<file path="src/rtl/ordinator_pkg.sv">
// Shared token-bus definitions for the calculator transmitter and receiver.
package ordinator_pkg;

  localparam logic [1:0] OPERATOR_ADD = 2'd0;
  localparam logic [1:0] OPERATOR_SUB = 2'd1;
  localparam logic [1:0] OPERATOR_EQL = 2'd2;
  localparam logic [1:0] OPERATOR_CLR = 2'd3;

  localparam logic [7:0] MIN_OPERAND = 8'd4;

  typedef enum logic [2:0] {
    IDLE,
    EXPECT_NUM,
    EXPECT_OP,
    WAIT_RES,
    ABORT,
    DONE
  } tx_state_t;

  // Operator codes travel on the bus zero-extended to a full token.
  function automatic logic [7:0] op_token(input logic [1:0] code);
    return {6'd0, code};
  endfunction

endpackage

</file>
<file path="src/rtl/token_fifo.sv">
// Tagged expression FIFO: first-word-fall-through head, synchronous flush.
module token_fifo #(
  parameter int DEPTH = 8,
  parameter int WIDTH = 9
) (
  input  logic             clk,
  input  logic             reset,
  input  logic             wr_en,
  input  logic [WIDTH-1:0] wr_data,
  input  logic             rd_en,
  input  logic             flush,
  output logic [WIDTH-1:0] rd_data,
  output logic             empty,
  output logic             full
);

  localparam int AW = $clog2(DEPTH);

  logic [WIDTH-1:0] mem [DEPTH];
  logic [AW:0]      wr_ptr_reg;
  logic [AW:0]      rd_ptr_reg;
  logic [AW:0]      count;

  // One extra pointer bit distinguishes full from empty when the indices match.
  assign count   = wr_ptr_reg - rd_ptr_reg;
  assign empty   = (count == '0);
  assign full    = (count == (AW+1)'(DEPTH));
  assign rd_data = mem[rd_ptr_reg[AW-1:0]];

  always_ff @(posedge clk) begin
    if (wr_en && !full) begin
      mem[wr_ptr_reg[AW-1:0]] <= wr_data;
    end
  end

  always_ff @(posedge clk) begin
    if (!reset || flush) begin
      wr_ptr_reg <= '0;
      rd_ptr_reg <= '0;
    end else begin
      if (wr_en && !full) begin
        wr_ptr_reg <= wr_ptr_reg + 1'b1;
      end
      if (rd_en && !empty) begin
        rd_ptr_reg <= rd_ptr_reg + 1'b1;
      end
    end
  end

endmodule

</file>
<file path="src/rtl/expr_token_tx.sv">
// Expression token transmitter: grammar-checks the FIFO and streams tokens to the calculator.
// Optional EXPR_AUTO_EQL_EN: an exhausted FIFO after an operand sends an implicit EQL.
module expr_token_tx
  import ordinator_pkg::*;
#(
  parameter int DEPTH   = 8,
  parameter int TIMEOUT = 15
) (
  input  logic       clk,
  input  logic       reset,
  input  logic       wr_en,
  input  logic       wr_is_op,
  input  logic [7:0] wr_data,
  output logic       full,
  input  logic       start,
  output logic       busy,
  output logic [7:0] tok_out,
  output logic       tok_valid,
  input  logic       tok_ready,
  input  logic [7:0] result_in,
  input  logic       result_valid,
  output logic [7:0] result_out,
  output logic       done,
  output logic       err
);

  localparam int TW = $clog2(TIMEOUT + 1);

  tx_state_t     state_reg;
  logic [TW-1:0] timer_reg;
  logic [8:0]    head;
  logic          fifo_empty;
  logic          wr_ok;
  logic          xfer;
  logic          pop;
  logic          flush;

  assign wr_ok = wr_en && (state_reg == IDLE) && !full;
  assign xfer  = tok_valid && tok_ready;
  assign pop   = xfer && !fifo_empty && ((state_reg == EXPECT_NUM) || (state_reg == EXPECT_OP));
  assign flush = xfer && (state_reg == ABORT);

  token_fifo #(
    .DEPTH (DEPTH),
    .WIDTH (9)
  ) u_fifo (
    .clk     (clk),
    .reset   (reset),
    .wr_en   (wr_ok),
    .wr_data ({wr_is_op, wr_data}),
    .rd_en   (pop),
    .flush   (flush),
    .rd_data (head),
    .empty   (fifo_empty),
    .full    (full)
  );

  // Token is decoded from registered state and FIFO head, so it holds until popped.
  always_comb begin
    tok_valid = 1'b0;
    tok_out   = 8'd0;
    case (state_reg)
      EXPECT_NUM: begin
        if (!fifo_empty && !head[8] && (head[7:0] >= MIN_OPERAND)) begin
          tok_valid = 1'b1;
          tok_out   = head[7:0];
        end
      end
      EXPECT_OP: begin
        if (!fifo_empty && head[8] && (head[1:0] != OPERATOR_CLR)) begin
          tok_valid = 1'b1;
          tok_out   = op_token(head[1:0]);
        end
`ifdef EXPR_AUTO_EQL_EN
        else if (fifo_empty) begin
          tok_valid = 1'b1;
          tok_out   = op_token(OPERATOR_EQL);
        end
`endif
      end
      ABORT: begin
        tok_valid = 1'b1;
        tok_out   = op_token(OPERATOR_CLR);
      end
      default: begin
        tok_valid = 1'b0;
        tok_out   = 8'd0;
      end
    endcase
  end

  always_ff @(posedge clk) begin
    if (!reset) begin
      state_reg  <= IDLE;
      timer_reg  <= '0;
      busy       <= 1'b0;
      done       <= 1'b0;
      err        <= 1'b0;
      result_out <= 8'd0;
    end else begin
      done <= 1'b0;
      case (state_reg)
        IDLE: begin
          if (start) begin
            err       <= 1'b0;
            busy      <= 1'b1;
            state_reg <= (fifo_empty && !wr_ok) ? ABORT : EXPECT_NUM;
          end
        end
        EXPECT_NUM: begin
          if (!tok_valid) begin
            state_reg <= ABORT;
          end else if (tok_ready) begin
            state_reg <= EXPECT_OP;
          end
        end
        EXPECT_OP: begin
          if (!tok_valid) begin
            state_reg <= ABORT;
          end else if (tok_ready) begin
            timer_reg <= '0;
            state_reg <= (tok_out[1:0] == OPERATOR_EQL) ? WAIT_RES : EXPECT_NUM;
          end
        end
        WAIT_RES: begin
          if (result_valid) begin
            result_out <= result_in;
            done       <= 1'b1;
            state_reg  <= DONE;
          end else if (timer_reg >= TW'(TIMEOUT - 1)) begin
            err       <= 1'b1;
            done      <= 1'b1;
            state_reg <= DONE;
          end else begin
            timer_reg <= timer_reg + 1'b1;
          end
        end
        ABORT: begin
          err <= 1'b1;
          if (tok_ready) begin
            done      <= 1'b1;
            state_reg <= DONE;
          end
        end
        DONE: begin
          busy      <= 1'b0;
          state_reg <= IDLE;
        end
        default: state_reg <= IDLE;
      endcase
      // A dropped host write is reported even if a start clears err this cycle.
      if (wr_en && !wr_ok) begin
        err <= 1'b1;
      end
    end
  end

endmodule

</file>
<file path="config.mk">
export PLATFORM = ihp-sg13g2
export DESIGN_NAME = expr_token_tx
export DESIGN_NICKNAME = d
export VERILOG_FILES = /design/src/rtl/ordinator_pkg.sv /design/src/rtl/token_fifo.sv /design/src/rtl/expr_token_tx.sv
export SDC_FILE = /design/constraint.sdc
export NUM_CORES = 1
export LEC_CHECK = 0
export ABC_AREA = 1
export CAP_MARGIN = 25
export CORE_MARGIN = 18
export CORE_UTILIZATION = 40
export CTS_CLUSTER_SIZE = 6
export DETAILED_ROUTE_END_ITERATION = 8
export DONT_BUFFER_PORTS = 1
export PLACE_DENSITY = 0.57
export SYNTH_ARGS = -nofsm -noshare
export SYNTH_HDL_FRONTEND = slang
export SYNTH_SLANG_ARGS = --single-unit
export TNS_END_PERCENT = 50
</file>
<file path="constraint.sdc">
create_clock -name clk -period 2.32 [get_ports clk]
set_input_delay 0.116 -clock clk [delete_from_list [all_inputs] [get_ports clk]]
set_output_delay 0.116 -clock clk [all_outputs]
set_load 0.05 [all_outputs]
</file>
==> metrics.txt, run 1 <==
GP Congestion=between 0.4 and 0.5; post-route insts no fill=859; Num CTS Buffers=17; fmax=about 0.5 GHz; Crit. End Element=output pin; pin count of the biggest net entering global routing=17; ant diodes=0; top area cells in the synthesized netlist=dfrbpq_1, nand2_1, o21ai_1, inv_1, nand3_1; mapped cell area=roughly 10,000 um2; Pre-antenna DRT Iters=4; core area=25,400 um2; vias per inst=5.38; area delta synth->final=15.1%; PnR worst setup slack=between 0.3 and 0.4 ns; flop and latch count out of synthesis=101; final slew viol count=0; max-fanout violation count=1; clock latency on the worst-skew pair=0.30 ns; P per Cell Area=approximately 460 nW/um2; Yosys warnings=1; Setup violations, final=0; design area=11,800 um2; clock transition at the registers of the reported paths=0.03 ns; Worst slew margin=0.759; CP Max Fanout=8; antenna violations before repair=0; GR Overflow Total=0; RSZ-0062 raised after global routing=false; first-pass GRT wire length=between 20,000 and 30,000 um; I/O Pins=44; DRC viols=0; largest area contributor in the netlist=dfrbpq_1; Max-Cap Viols=0; failing checks=max-fanout violations; net count reported at finish=873; Die ar.=38,500 um2; hpwl dp=14,100 um; Placement Cell Area=10,600 um2; Hold Violations, Final=0; post-synth top area share=0.483; Final Cycle Share=0.870; Slew @ Worst Pin=0.604 ns; outcome=finished, violations left; sequential area share after synthesis=0.483; data required time of the worst path=2.20 ns; vias in the first global route=4,721; GRT Overall Usage=0.0674; share of layout cells above drive strength 1=0.0850; Wirelength per Cell=approximately 22 um; DRT Wirelength=18,500 um; Max clock buf depth=2; CTS tree=done; vias=around 4,600; Port Buffers=0; worst hold path class=in -> reg; CP Class=reg -> out; Syn Inst Count=704; CP arrival=roughly 1.9 ns; maximum level of the CTS H-tree=4; root buffer cell=buf_8; initial DRC count=~280; static leakage=900 nW; setup TNS=0 ns; min Tclk post-route=2.02 ns; placed cells=about 800; num tapcells=0; TritonCTS Sinks=101; mean post-synth cell area=14.6 um2; clock skew=0.00516 ns; Finished Core Util=0.465; Row Count=42; Netlist cell types=32; max FFs per register=72; final antenna-violating net count=0; pre-CTS WS=roughly 0.31 ns; VDD IR max=16,700 uV; Worst setup SP type=flop; initial core utilization=0.404; Die W=196 um; Die Ht=196 um
cells in the mapped netlist:
library cell	n
tiehi	1
buf_16	3
buf_1	9
nor4_1	3
and2_1	1
o21ai_1	84
nor2_1	39
buf_8	14
nand3_1	46
inv_8	3
nor3_2	7
a21oi_1	36
a221oi_1	1
xnor2_1	3
nor3_1	17
inv_2	4
a21oi_2	2
inv_1	91
nand2b_2	1
a22oi_1	1
nand2_1	168
buf_4	8
nand2b_1	9
nor2b_2	7
nor2b_1	8
buf_2	9
nand2_2	17
dfrbpq_1	101
nor2_2	3
xor2_1	1
nand3b_1	4
inv_4	3
final timing paths:
path / slack (ns) / endpoint / startpoint / cells past startpoint
setup / recovery: 0.30 / tok_out[0] / flop / 15
hold / removal: 0.05 / flop / tok_ready / 3
setup reg to reg: 0.38 / u_fifo.mem[5][2] / u_fifo.wr_ptr_reg[1] / 12
hold reg to reg: 0.29 / u_fifo.mem[7][7] / u_fifo.mem[7][7] / 2
kinds of logic after synthesis:
| family | Yosys count | share of synthesized area |
|---|---|---|
| AND/OR/NAND/NOR | 330 | 0.269 |
| buffers and inverters | 144 | 0.131 |
| AO/OA/AOI/OAI | 124 | 0.111 |
| flip-flops | 101 | 0.483 |
| XOR/XNOR | 4 | 0.00566 |
| other | 1 | 0.000708 |
per-layer routing:
layer   GRT usage  up-vias  wire length, um
Metal2      0.174     2041            10200
Metal3      0.103       87             7820
Metal1          -     2494                -
Metal5          0        -                0
Metal4    0.00139        0              511
per-stage QoR:
| stage | hold slack [ns] | power [mW] |
|---|---|---|
| after floorplan | 0.215 | 3.66 |
| after global placement | 0.211 | 3.81 |
| after detailed placement | 0.218 | 3.84 |
| after CTS | 0.0234 | 5.47 |
| after global routing | 0.0329 | 5.69 |
| final | 0.0452 | 5.43 |
critical path, cell delays in order (launching register included):
cell	delay, ns
dfrbpq_2	0.25
buf_2	0.15
buf_1	0.13
buf_2	0.15
a21oi_1	0.09
o21ai_1	0.06
nand2_1	0.08
nand2_1	0.05
nand2_2	0.06
nor2_1	0.09
nand2_1	0.08
nand2_2	0.06
nand2_2	0.12
inv_1	0.07
a21oi_1	0.06
buf_8	0.11
final cells by class:
class / instances / area [um2]
Tie cell: 101 / 733
Timing Repair Buffer: 70 / 742
Sequential cell: 101 / 4950
Fill cell: 1565 / 13600
Clock buffer: 17 / 749
Inverter: 101 / 611
Clock inverter: 11 / 59.9
Multi-Input combinational cell: 458 / 3960
placed cells by master (no fill, tap or decap), drive strengths merged:
| cell | instances |
|---|---|
| nand2 | 185 |
| inv | 112 |
| tiehi | 101 |
| dfrbpq | 101 |
| o21ai | 84 |
| buf | 66 |
| nand3 | 46 |
| nor2 | 42 |
| a21oi | 38 |
| nor3 | 24 |
| dlygate4sd3 | 21 |
| nor2b | 15 |
| nand2b | 10 |
| nand3b | 4 |
| xnor2 | 3 |
| nor4 | 3 |
| xor2 | 1 |
| a221oi | 1 |
| a22oi | 1 |
| and2 | 1 |
report_power, final:
group / internal [mW] / switching (mW)
registers: 2.74 / 0.132
logic: 0.378 / 0.600
clock network: 1.05 / 0.529
total: 4.17 / 1.26
repair_timing:
action                     CTS  global route
hold buffers                21             0
setup buffers                0             0
resized for setup            0             3
hold endpoints to repair    83             0
setup endpoints to repair    0             3
Power figures use the tool's default switching activity.
==> inputs of run 2 (changes only) <==
--- a/config.mk
+++ b/config.mk
@@ -15,5 +15,6 @@
 export PLACE_DENSITY = 0.57
 export SYNTH_ARGS = -nofsm -noshare
 export SYNTH_HDL_FRONTEND = slang
+export SYNTH_HIERARCHICAL = 1
 export SYNTH_SLANG_ARGS = --single-unit
 export TNS_END_PERCENT = 50
==> run 2 against run 1 <==
Compared with the run above:
- the run still ends with max-fanout violations unresolved
- die area is 7.0% lower
- sequential power is 4% higher
- wire length is 0.20% higher
- global-route usage is 0.41 points higher
- sequential share of layout area is 1.3 points higher
- critical path type unchanged
- largest power group unchanged
==> metrics.txt, run 2 <==
clock skew=0.00848 ns; count leader, synth=o21ai_1; vias in the first global route=4,599; RSZ-0062 raised after global routing=false; P per Cell Area=slightly below 500 nW/um2; pin count of the biggest net entering global routing=17; Reg area=between 4000 and 5000 um2; min Tclk post-route=2.07 ns; CP Class=reg -> out; worst hold path class=in -> reg; design area=11,500 um2; Compound-Gate Fraction of Synth Area=0.168; Die W=approximately 190 um; failing checks=max-fanout violations; post-route insts no fill=805; GR Overflow Total=0; VDD IR max=10,100 uV; R2R cell count=18; Reg2Reg Capture Point=u_fifo/rd_ptr_reg[1]; PnR worst setup slack=0.250 ns; Max-Cap Viols=0; Finished Core Util=0.496; placed cells=753; Simple-Gate Fraction of Synth Area=0.218; Yosys warnings=4; post-synthesis xor/xnor area fraction=0.00309; Synth Flop Type=dfrbpq_1; DRT Wirelength=between 15,000 and 20,000 um; max-fanout violation count=1; # fillers=approximately 1,400; crit-path cells=inv_2, buf_2, buf_1, a21oi_1, o21ai_1, o21ai_1, mux2_1, nand2_1, inv_1, nor2_1, a21oi_1, nand2_2, inv_1, a21oi_1, buf_8; DRC viols=0; data required time of the worst path=2.20 ns; Die Ht=between 150 and 200 um; mapped cell area=9380 um2; Setup Buffers After CTS=0; most common cell after layout, fill and taps aside=o21ai_1; Crit. End Element=output pin; mux contribution to synthesized area=0.0174; Max clock buf depth=2; Slew @ Worst Pin=0.248 ns; flop2flop setup slack=between 0.3 and 0.4 ns; Port Buffers=0; hold wc startpoint=wr_is_op; num tapcells=0; initial core utilization=0.407; Placement Cell Area=10,300 um2; net count reported at finish=817; flop and latch count out of synthesis=about 100; initial DRC count=around 200; CP most frequent cell=a21oi_1; Row Count=40; antenna violations before repair=1; Setup violations, final=0; I/O Pins=44; max FFs per register=72; maximum level of the CTS H-tree=4; hpwl dp=14,200 um; area delta synth->final=22.1%; vias per inst=about 5.6; end of the critical path=tok_out[1]; Syn Inst Count=629; Crit path largest cell delay=0.23 ns; Final Cycle Share=0.892; clock transition at the registers of the reported paths=0.03 ns; slowest CP cell=dfrbpq_1; Worst setup SP type=flop; static leakage=780 nW; first-pass GRT wire length=29,100 um; synth cell count leaders=o21ai_1, nand2_1, dfrbpq_1; pre-CTS WS=0.228 ns; Pre-antenna DRT Iters=4; core area=23,100 um2; clock latency on the worst-skew pair=about 0.30 ns; GRT Overall Usage=0.0716; largest family of logic cells by synthesized area=simple AND/OR/NAND/NOR gates; family with the most delay on the worst path=buffers and inverters; Hold Violations, Final=0; CP arrival=1.95 ns; Crit. path cell count=15; mean post-synth cell area=14.9 um2; setup TNS=0 ns; final slew viol count=0; largest area contributor in the netlist=dfrbpq_1; TritonCTS Sinks=101; area of the multi-input gates=between 3000 and 4000 um2; commonest cells after routing, fill and taps aside=o21ai_1, nand2_1, dfrbpq_1, tiehi, inv_1; top area cells in the synthesized netlist=dfrbpq_1, o21ai_1, nand2_1, a21oi_1, inv_1; root buffer cell=buf_8; CTS tree=done; fmax=0.483 GHz; worst path buffer plus inverter count=6; Die ar.=around 36,000 um2; outcome=finished, violations left; CP Max Fanout=8; Wirelength per Cell=23.0 um; share of layout cells above drive strength 1=0.0785; Num CTS Buffers=17; final antenna-violating net count=0; Netlist cell types=23; sequential area share after synthesis=0.527; post-synth top area share=0.527; GP Congestion=0.489; Worst slew margin=0.901; vias=roughly 4,500
-- run 2: worst min-delay path by stage --
stage                       endpoint  slack [ns]  depth (start not counted)
finish              u_fifo/mem[0][8]        0.02                          2
detailed placement      timer_reg[1]        0.22                          2
floorplan              result_out[4]        0.20                          2
CTS                              err       0.009                          4
global placement        state_reg[0]        0.22                          2
global route        u_fifo/mem[1][8]       0.005                          2
-- run 2: final cells by class --
| cell class | instances | share of cell area |
|---|---|---|
| Tie cell | 101 | 0.0640 |
| Clock inverter | 11 | 0.00523 |
| Inverter | 67 | 0.0344 |
| Antenna cell | 2 | 0.000950 |
| Sequential cell | 101 | 0.432 |
| Clock buffer | 17 | 0.0654 |
| Multi-Input combinational cell | 435 | 0.333 |
| Timing Repair Buffer | 71 | 0.0649 |
-- run 2: cells by family after synthesis --
logic type                after synthesis
other                                   2
xor gates and xnor gates                2
muxes                                   9
AOI/OAI and AO/OA                     174
buffers and inverters                  91
and+or+nand+nor                       250
DFF                                   101
-- run 2: routing by layer --
metal / global-route usage / routed length [um] / vias to the layer above
Metal4: 0.00175 / 675 / 0
Metal3: 0.113 / 7940 / 85
Metal1: - / - / 2387
Metal5: 0 / 0 / -
Metal2: 0.180 / 9920 / 2037
-- run 2: per-stage QoR --
| step | hold slack, ns | total power, mW |
|---|---|---|
| finish | 0.0197 | 5.51 |
| global route | 0.00489 | 5.77 |
| CTS | 0.00909 | 5.55 |
| detailed placement | 0.217 | 3.93 |
| global placement | 0.216 | 3.91 |
| floorplan | 0.203 | 3.66 |
-- run 2: repair_timing --
item	4_1_cts	5_1_grt
hold endpoints to repair	32	0
gates resized for setup	0	4
hold buffers	20	0
setup endpoints to repair	0	17
-- run 2: power by group --
part	internal, mW	switching (mW)
registers	2.81	0.172
clock network	1.05	0.530
logic	0.371	0.577
==> inputs of run 3 (changes only) <==
--- a/config.mk
+++ b/config.mk
@@ -13,6 +13,8 @@
 export DETAILED_ROUTE_END_ITERATION = 8
 export DONT_BUFFER_PORTS = 1
 export PLACE_DENSITY = 0.57
+export RECOVER_POWER = 100
+export REMOVE_ABC_BUFFERS = 1
 export SYNTH_ARGS = -nofsm -noshare
 export SYNTH_HDL_FRONTEND = slang
 export SYNTH_HIERARCHICAL = 1
==> run 3 against run 2 <==
Compared with the run above:
- the run still ends with max-fanout violations unresolved
- first-iteration DRC count is 0.50% higher
- combinational power fell by 5.2%
- total power decreased by 1.1%
- maximum frequency is 0.81% higher
- critical path type unchanged
==> metrics.txt, run 3 (synthesis results as in run 2) <==
outcome=finished, violations left; failing checks=max-fanout violations; antenna violations before repair=0; initial core utilization=0.407; GR Overflow Total=0; setup TNS=0 ns; vias=4,478; Worst Hold End=u_fifo/mem[1][2]; fmax=~0.49 GHz; Setup violations, final=0; CP Max Fanout=8; final slew viol count=0; reg2reg start=u_fifo/wr_ptr_reg[1]; Reg2Reg Capture Point=u_fifo/mem[1][5]; GRT Overall Usage=0.0709; Port Buffers=0; WL Metal3=8050 um; VDD IR max=roughly 4200 uV; Worst setup SP type=flop; R2R cell count=15; max FFs per register=72; Row Count=40; first-pass GRT wire length=28,600 um; P per Cell Area=roughly 480 nW/um2; max-fanout violation count=1; net count reported at finish=around 820; Setup Buffers After CTS=0; GP Congestion=0.471; pin count of the biggest net entering global routing=17; final antenna-violating net count=0; TritonCTS Sinks=101; Die ar.=35,800 um2; Hold Slack=0.0301 ns; worst hold path class=in -> reg; Die Ht=189 um; CP arrival=around 1.9 ns; most common cell after layout, fill and taps aside=nand2_1; Metal2 Wirelength=9870 um; vias per inst=5.56; Finished Core Util=0.493; num tapcells=0; RSZ-0062 raised after global routing=false; Min-Delay Path Depth=2; clock skew=0.00671 ns; min Tclk post-route=roughly 2 ns; Pre-antenna DRT Iters=4; ant diodes=0; static leakage=781 nW; DRC viols=0; Hold Violations, Final=0; flop2flop setup slack=~0.27 ns; Wirelength per Cell=23.1 um; commonest cells after routing, fill and taps aside=nand2_1, o21ai_1, dfrbpq_1, tiehi, inv_1; clock transition at the registers of the reported paths=0.03 ns; CP Class=reg -> out; Num CTS Buffers=17; core area=23,100 um2; initial DRC count=202; Slew @ Worst Pin=0.345 ns; vias in the first global route=4,510; data required time of the worst path=between 2 and 2.5 ns; share of layout cells above drive strength 1=0.0547; Max-Cap Viols=0; I/O Pins=44; Metal4 wire len=652 um; pre-CTS WS=0.181 ns; Final Cycle Share=0.885; Die W=around 190 um; hold wc startpoint=wr_data[2]; DRT Wirelength=18,600 um; Worst slew margin=0.862; clock latency on the worst-skew pair=roughly 0.30 ns; area delta synth->final=21.2%; root buffer cell=buf_8; Crit. End Element=output pin; CTS tree=done; PnR worst setup slack=0.267 ns; Max clock buf depth=2; hpwl dp=about 14,000 um; maximum level of the CTS H-tree=4
-- run 3: cell types whose count changed in the layout (fill, tap and decap cells not counted), moves of 2 or more --
cell       delta
nand2_1       +9
buf_1         +6
nor2b_1       +2
antennanp     -2
buf_2         -2
inv_1         +2
inv_2         -2
nand2_2       -9
buf_8         -2
nor2b_2       -2
-- run 3: metrics by stage --
stage,total power [mW],cell area [um2],instances
2_1_floorplan,3.65,9880,704
5_1_grt,5.69,11400,805
3_5_place_dp,3.91,10300,755
4_1_cts,5.52,11400,803
6_report,5.45,11400,805
3_3_place_gp,3.90,10300,755
-- run 3: worst max path at each step --
stage                               from                    to  slack (ns)
finish                              flop            tok_out[1]        0.27
global route        u_fifo/wr_ptr_reg[1]      u_fifo/mem[4][6]        0.02
CTS                                 flop            tok_out[0]        0.09
detailed placement                  flop  u_fifo/rd_ptr_reg[0]        0.18
global placement    u_fifo/wr_ptr_reg[1]      u_fifo/mem[6][2]        0.30
floorplan                           flop                  flop        0.03
-- run 3: what timing repair did --
action / CTS / global route
resized for setup: 0 / 5
hold endpoints to repair: 35 / 0
setup endpoints to repair: 0 / 5
hold buffers: 20 / 0
-- run 3: per-layer routing --
layer / share of wire / GRT usage
Metal2: 0.53 / 0.177
Metal3: 0.43 / 0.111
Metal4: 0.035 / 0.00276
Metal5: 0.00022 / 0
-- run 3: area by class of cell --
class / instances / area [um2]
Tie cell: 101 / 733
Sequential cell: 101 / 4950
Inverter: 67 / 390
Fill cell: 1388 / 11700
Clock inverter: 11 / 59.9
Multi-Input combinational cell: 435 / 3760
Timing Repair Buffer: 73 / 722
Clock buffer: 17 / 749
-- run 3: power breakdown --
| part | switching (mW) | internal, mW | total (mW) |
|---|---|---|---|
| logic | 0.557 | 0.342 | 0.899 |
| clock network | 0.521 | 1.05 | 1.57 |
| registers | 0.168 | 2.81 | 2.98 |
| total | 1.25 | 4.20 | 5.45 |
-- run 3: critical path, cell delays in order (launching register included) --
cell	delay (ns)
dfrbpq_1	0.23
inv_2	0.09
buf_2	0.14
buf_2	0.14
a21oi_1	0.08
o21ai_1	0.06
o21ai_1	0.07
mux2_1	0.14
nor2_1	0.07
nand3_1	0.16
nand2_1	0.11
nand2_2	0.10
inv_1	0.06
a21oi_1	0.05
buf_2	0.15
